--- src/rtl/mfp_ahb_bot_regs_if.sv ---
// AHB-lite slave-side bus bundle for the RojoBot register block.
// HREADY is not carried: the slave is zero-wait and the interconnect ties it high.
interface mfp_ahb_bot_regs_if;
    logic [2:0]  HADDR;
    logic [1:0]  HTRANS;
    logic [31:0] HWDATA;
    logic        HWRITE;
    logic        HSEL;
    logic [31:0] HRDATA;

    modport master (output HADDR, HTRANS, HWDATA, HWRITE, HSEL, input HRDATA);
    modport slave  (input HADDR, HTRANS, HWDATA, HWRITE, HSEL, output HRDATA);
endinterface

--- src/rtl/mfp_ahb_bot_regs.sv ---
// AHB-lite register slave bridging the MIPSfpga core to the RojoBot: motor control out,
// status snapshot on each bot update, sticky update/overrun flags with software acknowledge.
module mfp_ahb_bot_regs #(
    parameter int         CNT_W    = 16,
    parameter logic [7:0] CTRL_RST = 8'h00
) (
    input  logic              HCLK,
    input  logic              HRESET,
    mfp_ahb_bot_regs_if.slave bus,
    input  logic [31:0]       IO_BotInfo,
    input  logic              IO_BotUpd,
    output logic [7:0]        IO_BotCtrl,
    output logic              IO_BotIrq
);

    localparam logic [2:0] A_CTRL = 3'd0;
    localparam logic [2:0] A_INFO = 3'd1;
    localparam logic [2:0] A_STAT = 3'd2;
    localparam logic [2:0] A_ACK  = 3'd3;
    localparam logic [2:0] A_CNT  = 3'd4;

    logic             we_d;
    logic [2:0]       addr_d;
    logic [7:0]       ctrl;
    logic [31:0]      info;
    logic             upd_flag;
    logic             overrun;
    logic [CNT_W-1:0] cnt;
    logic [31:0]      rd_mux;
    logic             addr_ok;
    logic             wr_ctrl;
    logic             ack;
    logic             unused_bits;

    assign addr_ok     = bus.HSEL & bus.HTRANS[1];
    assign wr_ctrl     = we_d & (addr_d == A_CTRL);
    assign ack         = we_d & (addr_d == A_ACK) & bus.HWDATA[0];
    assign unused_bits = ^{bus.HTRANS[0], bus.HWDATA[31:8]};

    // Data-phase writes are forwarded so a read right behind a write sees the new value;
    // bot updates in the same cycle are not, so INFO/STAT read their pre-update contents.
    always_comb begin
        rd_mux = 32'h0;
        case (bus.HADDR)
            A_CTRL: rd_mux = {24'h0, wr_ctrl ? bus.HWDATA[7:0] : ctrl};
            A_INFO: rd_mux = info;
            A_STAT: rd_mux = ack ? 32'h0 : {30'h0, overrun, upd_flag};
            A_CNT:  rd_mux = 32'(cnt);
            default: rd_mux = 32'h0;
        endcase
    end

    always_ff @(posedge HCLK or posedge HRESET) begin
        if (HRESET) begin
            we_d       <= 1'b0;
            addr_d     <= 3'd0;
            bus.HRDATA <= 32'h0;
        end else begin
            we_d <= addr_ok & bus.HWRITE;
            if (addr_ok)
                addr_d <= bus.HADDR;
            if (addr_ok & ~bus.HWRITE)
                bus.HRDATA <= rd_mux;
        end
    end

    always_ff @(posedge HCLK or posedge HRESET) begin
        if (HRESET)
            ctrl <= CTRL_RST;
        else if (wr_ctrl)
            ctrl <= bus.HWDATA[7:0];
    end

    // An update coinciding with an ACK leaves the flag set but no overrun.
    always_ff @(posedge HCLK or posedge HRESET) begin
        if (HRESET) begin
            info     <= 32'h0;
            upd_flag <= 1'b0;
            overrun  <= 1'b0;
            cnt      <= '0;
        end else if (IO_BotUpd) begin
            info     <= IO_BotInfo;
            upd_flag <= 1'b1;
            overrun  <= ack ? 1'b0 : (overrun | upd_flag);
            cnt      <= cnt + CNT_W'(1);
        end else if (ack) begin
            upd_flag <= 1'b0;
            overrun  <= 1'b0;
        end
    end

    assign IO_BotCtrl = ctrl;
    assign IO_BotIrq  = upd_flag;

endmodule

--- src/flat_wrapper.sv ---
// flat-port wrapper written by rule: the top's interface ports become plain ports
module mfp_ahb_bot_regs_flat 
#(
    parameter int         CNT_W    = 16,
    parameter logic [7:0] CTRL_RST = 8'h00
)
  (HCLK, HRESET, IO_BotInfo, IO_BotUpd, IO_BotCtrl, IO_BotIrq, bus_HADDR, bus_HTRANS, bus_HWDATA, bus_HWRITE, bus_HSEL, bus_HRDATA);
  mfp_ahb_bot_regs_if bus_i ();
  input  logic HCLK;
  input  logic HRESET;
  input  logic [31:0] IO_BotInfo;
  input  logic IO_BotUpd;
  output logic [7:0] IO_BotCtrl;
  output logic IO_BotIrq;
  input wire logic [$bits(bus_i.HADDR)-1:0] bus_HADDR;
  input wire logic [$bits(bus_i.HTRANS)-1:0] bus_HTRANS;
  input wire logic [$bits(bus_i.HWDATA)-1:0] bus_HWDATA;
  input wire logic [$bits(bus_i.HWRITE)-1:0] bus_HWRITE;
  input wire logic [$bits(bus_i.HSEL)-1:0] bus_HSEL;
  output wire logic [$bits(bus_i.HRDATA)-1:0] bus_HRDATA;
  assign bus_i.HADDR = bus_HADDR;
  assign bus_i.HTRANS = bus_HTRANS;
  assign bus_i.HWDATA = bus_HWDATA;
  assign bus_i.HWRITE = bus_HWRITE;
  assign bus_i.HSEL = bus_HSEL;
  assign bus_HRDATA = bus_i.HRDATA;
  mfp_ahb_bot_regs #(.CNT_W(CNT_W), .CTRL_RST(CTRL_RST)) u_core (.HCLK(HCLK), .HRESET(HRESET), .bus(bus_i), .IO_BotInfo(IO_BotInfo), .IO_BotUpd(IO_BotUpd), .IO_BotCtrl(IO_BotCtrl), .IO_BotIrq(IO_BotIrq));
endmodule
--- config.mk ---
export PLATFORM = ihp-sg13g2
export DESIGN_NAME = mfp_ahb_bot_regs_flat
export DESIGN_NICKNAME = d
export VERILOG_FILES = /design/src/rtl/mfp_ahb_bot_regs_if.sv /design/src/rtl/mfp_ahb_bot_regs.sv /design/src/flat_wrapper.sv
export SDC_FILE = /design/constraint.sdc
export NUM_CORES = 1
export LEC_CHECK = 0
export ABC_AREA = 1
export BUFFER_PORTS_ARGS = -buffer_cell sg13g2_buf_2
export CORE_MARGIN = 20
export CORE_UTILIZATION = 45
export CTS_BUF_LIST = sg13g2_buf_4 sg13g2_buf_8
export CTS_CLUSTER_SIZE = 7
export DETAILED_ROUTE_END_ITERATION = 6
export HOLD_SLACK_MARGIN = 0.03
export PLACE_DENSITY_LB_ADDON = 0.2
export SLEW_MARGIN = 15
export SYNTH_ARGS = -nofsm -noshare
export SYNTH_HDL_FRONTEND = slang
export SYNTH_SLANG_ARGS = --single-unit
--- constraint.sdc ---
create_clock -name HCLK -period 2.78 [get_ports HCLK]
set_clock_uncertainty 0.1 [all_clocks]
set_input_delay 0.278 -clock HCLK [delete_from_list [all_inputs] [get_ports HCLK]]
set_output_delay 0.278 -clock HCLK [all_outputs]
set_load 0.01 [all_outputs]
==> Flow_metrics.wiki, run 1 <==
{| class="wikitable"
! Metric !! Value
|-
| Number of tap instances || 0
|-
| Later-pin clock latency in the skew report || between 0.3 and 0.4 ns
|-
| Setup repair after global routing missed its margin || no
|-
| Total of flip-flops plus latches after synthesis || between 90 and 100
|-
| Final Slew Violations || 0
|-
| Nature of the critical path endpoint || flop
|-
| Cell count after synthesis || roughly 370
|-
| Max-cap viol count || 0
|-
| Initial core utilization || between 40% and 50%
|-
| Maximum buffer depth of the clock tree || 2
|-
| Synth area leader || sg13g2_dfrbpq_1
|-
| Setup TNS after final layout || 0 ns
|-
| Clk sinks || 94
|-
| Post-layout total power || between 3 and 4 mW
|-
| Cell types occupying the most area after synthesis || sg13g2_dfrbpq_1, sg13g2_nand2_1, sg13g2_o21ai_1
|-
| Clock tree from TritonCTS || built
|-
| Number of antenna violations at the first check in global routing || 0
|-
| Root buffer cell || sg13g2_buf_4
|-
| Area overhead of the layout relative to synthesis || 25.35%
|-
| Number of routed nets with antenna violations || 0
|-
| Post CTS Setup Buffer Count || 0
|-
| Ratio of cells with drive above 1 in the final layout || 22.52%
|-
| Crit Path Max Fanout || 8
|-
| Count of H-tree levels built during CTS || 4
|-
| Maximum vdd drop || ~5500 uV
|-
| Number of rows created at floorplan || 32
|-
| Overall die height || 165.5 um
|-
| Most frequent standard cell in the layout excluding fill and tap cells || sg13g2_dfrbpq_1
|-
| Sum of overflow across all layers after global routing || 0
|-
| Average detailed-routed wire length per instance || ~24 um
|-
| Setup slack of the most critical reg-to-reg path || roughly 1.4 ns
|-
| Worst rel slew slack || a little over four fifths
|-
| DRT Wirelength || 12.69 mm
|-
| Final Hold Violating Endpoints || 0
|-
| Data required time of the worst path || 2.87 ns
|-
| Final setup viols || 0
|-
| Slew at the pin with the worst max-slew slack || approximately 0.4 ns
|-
| Sum of net half-perimeters after detailed placement || between 9 and 10 mm
|-
| Final instance count without filler cells || 524
|-
| Final Wtd Congestion || 0.5125
|-
| Via count of the first global-routing pass || 3169
|-
| DIE AREA || between 20000 and 30000 um^2
|-
| Number of nets in the finished design || 598
|-
| Register area share after synthesis || 64.93%
|-
| Die W || 165.5 um
|-
| Cell area power density || roughly 360 nW/um^2
|-
| Pin count of the biggest net entering global routing || 17
|-
| Path type of the worst setup path || input pin to flop
|-
| Status || complete, but fails checks
|-
| Startpoint Class || input pin
|-
| Inst Count DP || 476
|-
| Via-per-instance ratio || roughly 5.5
|-
| Max-fanout violation count || 1
|-
| DRC Markers || 0
|-
| Area fraction of the dominant cell type after synthesis || 64.93%
|-
| Distinct cells, synth || 26
|-
| Class of the tightest hold or removal check || input pin to flop
|-
| Area of the mapped netlist || between 7000 and 8000 um^2
|-
| Overall global routing resource usage || between 6 and 7%
|-
| Violations in the final reports || max-fanout violations
|-
| # fillers || about 800
|-
| Leak Pwr || approximately 450 nW
|-
| Synthesized area per cell || 19.27 um^2
|-
| Total iterations of the first detailed-routing run || 4
|-
| Detailed-route via count || ~2900
|-
| Clock-pin slew reported for the worst setup and hold paths after clock tree synthesis || roughly 0.030 ns
|-
| Buffers on Ports || approximately 90
|-
| Worst endpoint data arrival time || ~1.8 ns
|-
| Core outline area || about 15000 um^2
|-
| Leading cell types in the layout, fill and taps excluded || sg13g2_dfrbpq_1, sg13g2_buf_2, sg13g2_nand2_1, sg13g2_inv_1, sg13g2_o21ai_1
|-
| Post-synthesis net count || about 440
|-
| First-pass GRT wire length || between 15 and 20 mm
|-
| Flip-flop cell with the highest count after synthesis || sg13g2_dfrbpq_1
|-
| Count of yosys warnings during synthesis || 1
|-
| Final critical-path share of the clock period || 60.05%
|-
| Number of buffers inserted during clock tree synthesis || 17
|-
| Final min period || roughly 1.7 ns
|-
| Number of I/O pins || ~120
|-
| Achievable frequency || 0.5990 GHz
|-
| Drt initial violations || between 100 and 150
|-
| Number of diodes added for antenna fixing || 0
|}
## cells in the mapped netlist, drive strengths merged, types with 5 or more instances
library cell and n:
xnor2 5, a21oi 10, nand3 13, mux2 20, a22oi 15, o21ai 41, buf 13, nor3 5
nand2 76, inv 41, nor2 19, nor2b 5, dfrbpq 94
## repair_timing
item / in CTS / in global routing
resized for setup: 0 / 0
endpoints found under the hold margin: 26 / 3
hold buffers: 26 / 3
## report_power, final
group	switching, mW	total, mW	internal, mW
logic	0.166	0.342	0.176
clock network	0.310	0.746	0.435
registers	0.0706	2.13	2.06
## metrics by stage
stage	util [%]	cell area, um^2	hold WS (ns)	worst slack (ns)
after global placement	52.89	8014	0.1795	1.045
after global routing	58.67	8891	0.03022	0.9706
after CTS	58.35	8842	0.03417	1.096
after floorplan	-	7092	0.1688	0.5726
final	58.67	8891	0.04940	1.111
after detailed placement	52.89	8014	0.1804	1.017
## final timing paths
path	depth (start not counted)	from	end
max in group asynchronous	5	HRESET	u_core.bus.HRDATA[11]$_DFFE_PP0P_
worst min register to register	2	u_core.bus.HRDATA[17]$_DFFE_PP0P_	u_core.bus.HRDATA[17]$_DFFE_PP0P_
worst max register to register	7	u_core.cnt[4]$_DFFE_PP0P_	u_core.cnt[14]$_DFFE_PP0P_
worst min-delay path	2	IO_BotInfo[8]	u_core.info[8]$_DFFE_PP0P_
worst max-delay path	9	bus_HWRITE	u_core.bus.HRDATA[30]$_DFFE_PP0P_
min in group asynchronous	2	HRESET	u_core.info[29]$_DFFE_PP0P_
## per-layer routing
layer / GRT usage [%] / wire (um)
Metal5: 0 / 0
Metal4: 0 / 36
Metal3: 10.55 / 5654
Metal2: 15.67 / 6998
## cell type report
class	instances	area [um^2]	area share [%]
Sequential cell	94	4605	51.80
Multi-Input combinational cell	220	2141	24.08
Timing Repair Buffer	150	1515	17.04
Clock buffer	17	391.9	4.408
Inverter	41	226.8	2.551
Clock inverter	2	10.89	0.1224
## cells by family (layout without fill, tap and decap cells)
logic type,after synthesis,after routing,synth area share (%)
DFF,94,94,64.93
buffers and inverters,54,210,4.887
muxes,20,20,5.117
xor gates and xnor gates,9,9,1.842
and+or+nand+nor,122,122,13.79
AOI/OAI and AO/OA,69,69,9.433
## state kept, by name, indices dropped and copies added, names as in the netlist
register           flops
u_core.IO_BotCtrl      8
u_core.IO_BotIrq       1
u_core.addr_d          3
u_core.bus.HRDATA     32
u_core.cnt            16
u_core.info           32
u_core.overrun         1
u_core.we_d            1
## worst max-delay path: stages
cell,delay (ns)
sg13g2_dlygate4sd3_1,0.36
sg13g2_buf_2,0.08
sg13g2_nor2_1,0.22
sg13g2_inv_2,0.14
sg13g2_nor2_2,0.17
sg13g2_inv_2,0.09
sg13g2_buf_1,0.13
sg13g2_buf_1,0.17
sg13g2_o21ai_1,0.12
Power figures use the tool's default switching activity.
==> run 2, diff against run 1 <==
- clock period: 2.78 -> 1.6 ns (I/O delays scaled with it)
==> run 2 against run 1 <==
The flow still finishes with violations (max-fanout violations); worst setup slack got worse by 0.98 ns; clock power rose by 73%; register-to-register slack got worse by 1.2 ns; global-route usage rose by 0.42 points; die area did not move; largest cell class unchanged; critical path type unchanged; routed wire length rose by 5.1%.
==> Flow_metrics.wiki, run 2 (synthesis gave the netlist of run 1 again) <==
{| class="wikitable"
! Metric !! Value
|-
| Class of the tightest hold or removal check || input pin to flop (unchanged)
|-
| Via count of the first global-routing pass || 3306 (was 3169)
|-
| Worst endpoint data arrival time || 1.58 ns (was 1.76 ns)
|-
| Worst rel slew slack || 84.42% (was 83.72%)
|-
| # fillers || 794 (was 796)
|-
| Final setup viols || 0 (unchanged)
|-
| Sum of overflow across all layers after global routing || 0 (unchanged)
|-
| Pin count of the biggest net entering global routing || 17 (unchanged)
|-
| Via-per-instance ratio || 5.408 (was 5.454)
|-
| Critical Path, Cell by Cell || dlygate4sd3_1 -> buf_2 -> nand2_2 -> dlygate4sd3_1 -> o21ai_1 -> dlygate4sd3_1 (was dlygate4sd3_1 -> buf_2 -> nor2_1 -> inv_2 -> nor2_2 -> inv_2 -> buf_1 -> buf_1 -> o21ai_1)
|-
| Routed wl Metal3 || 5.693 mm (was 5.654 mm)
|-
| Worst setup slack after placement || 0.2518 ns (was 1.017 ns)
|-
| Achievable frequency || around 0.68 GHz
|-
| Number of buffers added to fix hold violations after cts || 51 (was 26)
|-
| Overall global routing resource usage || 6.838% (was 6.418%)
|-
| Average detailed-routed wire length per instance || 23.98 um (was 24.22 um)
|-
| Clk sinks || 94 (unchanged)
|-
| Later-pin clock latency in the skew report || 0.33 ns (about the same)
|-
| Area occupied by multi-input gates || 2141 um^2 (unchanged)
|-
| Crit Path Max Fanout || 5 (was 8)
|-
| Metal2 Wirelength || 7.536 mm (was 6.998 mm)
|-
| Number of rows created at floorplan || 32 (unchanged)
|-
| Startpoint Class || input pin (unchanged)
|-
| Max stage delay cell, worst path || sg13g2_dlygate4sd3_1 (unchanged)
|-
| Setup slack of the most critical reg-to-reg path || 0.27 ns (was 1.44 ns)
|-
| Slew at the pin with the worst max-slew slack || 0.3906 ns (was 0.4081 ns)
|-
| Maximum vdd drop || 12370 uV (was 5492 uV)
|-
| Leading cell types in the layout, fill and taps excluded || sg13g2_dfrbpq_1, sg13g2_buf_2, sg13g2_nand2_1, sg13g2_dlygate4sd3_1, sg13g2_o21ai_1 (was sg13g2_dfrbpq_1, sg13g2_buf_2, sg13g2_nand2_1, sg13g2_inv_1, sg13g2_o21ai_1)
|-
| Number of buffers inserted during clock tree synthesis || 17 (unchanged)
|-
| Final Hold Violating Endpoints || 0 (unchanged)
|-
| First-pass GRT wire length || 21.07 mm (was 19.86 mm)
|-
| Sum of net half-perimeters after detailed placement || 10.19 mm (was 9.881 mm)
|-
| Setup TNS after final layout || 0 ns (unchanged)
|-
| Metal4 layer wire length in the routed design || 102 um (was 36 um)
|-
| Area overhead of the layout relative to synthesis || 31.59% (was 25.35%)
|-
| Number of diodes added for antenna fixing || 0 (unchanged)
|-
| Max-fanout violation count || 1 (unchanged)
|-
| Final critical-path share of the clock period || 91.71%
|-
| Nature of the critical path endpoint || flop (unchanged)
|-
| Final Slew Violations || 0 (unchanged)
|-
| Number of nets in the finished design || 630 (was 598)
|-
| Ratio of cells with drive above 1 in the final layout || 21.76% (was 22.52%)
|-
| Clock tree from TritonCTS || built (unchanged)
|-
| Register Area || 4605 um^2 (unchanged)
|-
| DRT Wirelength || 13.33 mm (was 12.69 mm)
|-
| Instance area after placement || 8098 um^2 (was 8014 um^2)
|-
| Final instance area || 9333 um^2 (was 8891 um^2)
|-
| Resize count post-CTS || 0 (unchanged)
|-
| Combined buffer and inverter count along the critical path || 4 (was 6)
|-
| Clock-pin slew reported for the worst setup and hold paths after clock tree synthesis || 0.03 ns (about the same)
|-
| Max-cap viol count || 0 (unchanged)
|-
| Cell area power density || 604.7 nW/um^2 (was 362.2 nW/um^2)
|-
| Post-layout total power || 5.644 mW (was 3.220 mW)
|-
| Cell family with the largest share of critical-path delay || buffers and inverters (unchanged)
|-
| Most frequent standard cell in the layout excluding fill and tap cells || sg13g2_dfrbpq_1 (unchanged)
|-
| Number of I/O pins || 115 (unchanged)
|-
| Post CTS Setup Buffer Count || 0 (unchanged)
|-
| Violations in the final reports || max-fanout violations (unchanged)
|-
| Number of routed nets with antenna violations || 0 (unchanged)
|-
| Drt initial violations || 94 (was 114)
|-
| Finished Core Util || 61.59% (was 58.67%)
|-
| Count of H-tree levels built during CTS || 4 (unchanged)
|-
| Most used cell, CP || sg13g2_dlygate4sd3_1
|-
| Maximum buffer depth of the clock tree || 2 (unchanged)
|-
| DIE AREA || 27410 um^2 (unchanged)
|-
| Detailed-route via count || 3007 (was 2858)
|-
| Overall die height || 165.5 um (unchanged)
|-
| Setup repair after global routing missed its margin || no (unchanged)
|-
| Core outline area || 15150 um^2 (unchanged)
|-
| Final min period || 1.467 ns
|-
| Worst-case setup margin in the final layout || 0.1326 ns (was 1.111 ns)
|-
| Final Wtd Congestion || 0.5071 (was 0.5125)
|-
| Root buffer cell || sg13g2_buf_4 (unchanged)
|-
| Data required time of the worst path || 1.72 ns (was 2.87 ns)
|-
| Leak Pwr || 427.7 nW (was 451.1 nW)
|-
| Total iterations of the first detailed-routing run || 4 (unchanged)
|-
| DRC Markers || 0 (unchanged)
|-
| Number of antenna violations at the first check in global routing || 0 (unchanged)
|-
| Status || complete, but fails checks (unchanged)
|-
| Buffers on Ports || 89 (unchanged)
|-
| Initial core utilization || 46.80% (unchanged)
|-
| Top flop regs || u_core.bus.HRDATA (32), u_core.info (32), u_core.cnt (16) (unchanged)
|-
| Largest incremental delay on the critical path || 0.46 ns (was 0.36 ns)
|-
| Path type of the worst setup path || input pin to flop (unchanged)
|-
| Die W || 165.5 um (unchanged)
|-
| Number of tap instances || 0 (unchanged)
|}
==> run 2: final timing paths <==
check,startpoint,end,depth (start not counted)
worst min register to register,u_core.bus.HRDATA[0]$_DFFE_PP0P_,u_core.bus.HRDATA[0]$_DFFE_PP0P_,2
worst max register to register,u_core.cnt[4]$_DFFE_PP0P_,u_core.cnt[14]$_DFFE_PP0P_,7
worst max-delay path,bus_HSEL,u_core.addr_d[2]$_DFFE_PP0P_,6
max in group asynchronous,HRESET,u_core.info[19]$_DFFE_PP0P_,5
min in group asynchronous,HRESET,u_core.info[31]$_DFFE_PP0P_,3
worst min-delay path,bus_HADDR[2],u_core.bus.HRDATA[0]$_DFFE_PP0P_,6
==> run 2: cell type report <==
type                       count  share of cell area [%]
clock buffer                  17                   4.199
timing repair buffer         182                   20.96
sequential                    94                   49.34
multi-input combinational    220                   22.94
inverter                      41                   2.449
clock inverter                 2                  0.1166
==> run 2: per-layer routing <==
layer	share of wire, %	global-route usage, %	vias to the layer above
Metal1	-	-	1665
Metal2	57	17.52	1316
Metal3	43	10.60	26
Metal4	0.77	0	0
Metal5	0	0	-
==> run 2: report_power, final <==
group          internal (mW)  switching [mW]
Combinational          0.343           0.299
Sequential              3.58           0.125
Clock                  0.757           0.537
Total                   4.68           0.961
==> run 2: worst min-delay path: cells and delay by family <==
family	cells	cell delay, ns
buffers and inverters	2	0.12
and+or+nand+nor	3	0.16
AOI/OAI and AO/OA	1	0.03
==> run 2: through the flow <==
step | std cells | hold WS (ns)
after floorplan | 368 | 0.1501
after global placement | 486 | 0.1787
after detailed placement | 486 | 0.1792
after CTS | 556 | 0.06592
after global routing | 556 | 0.09197
final | 556 | 0.07498
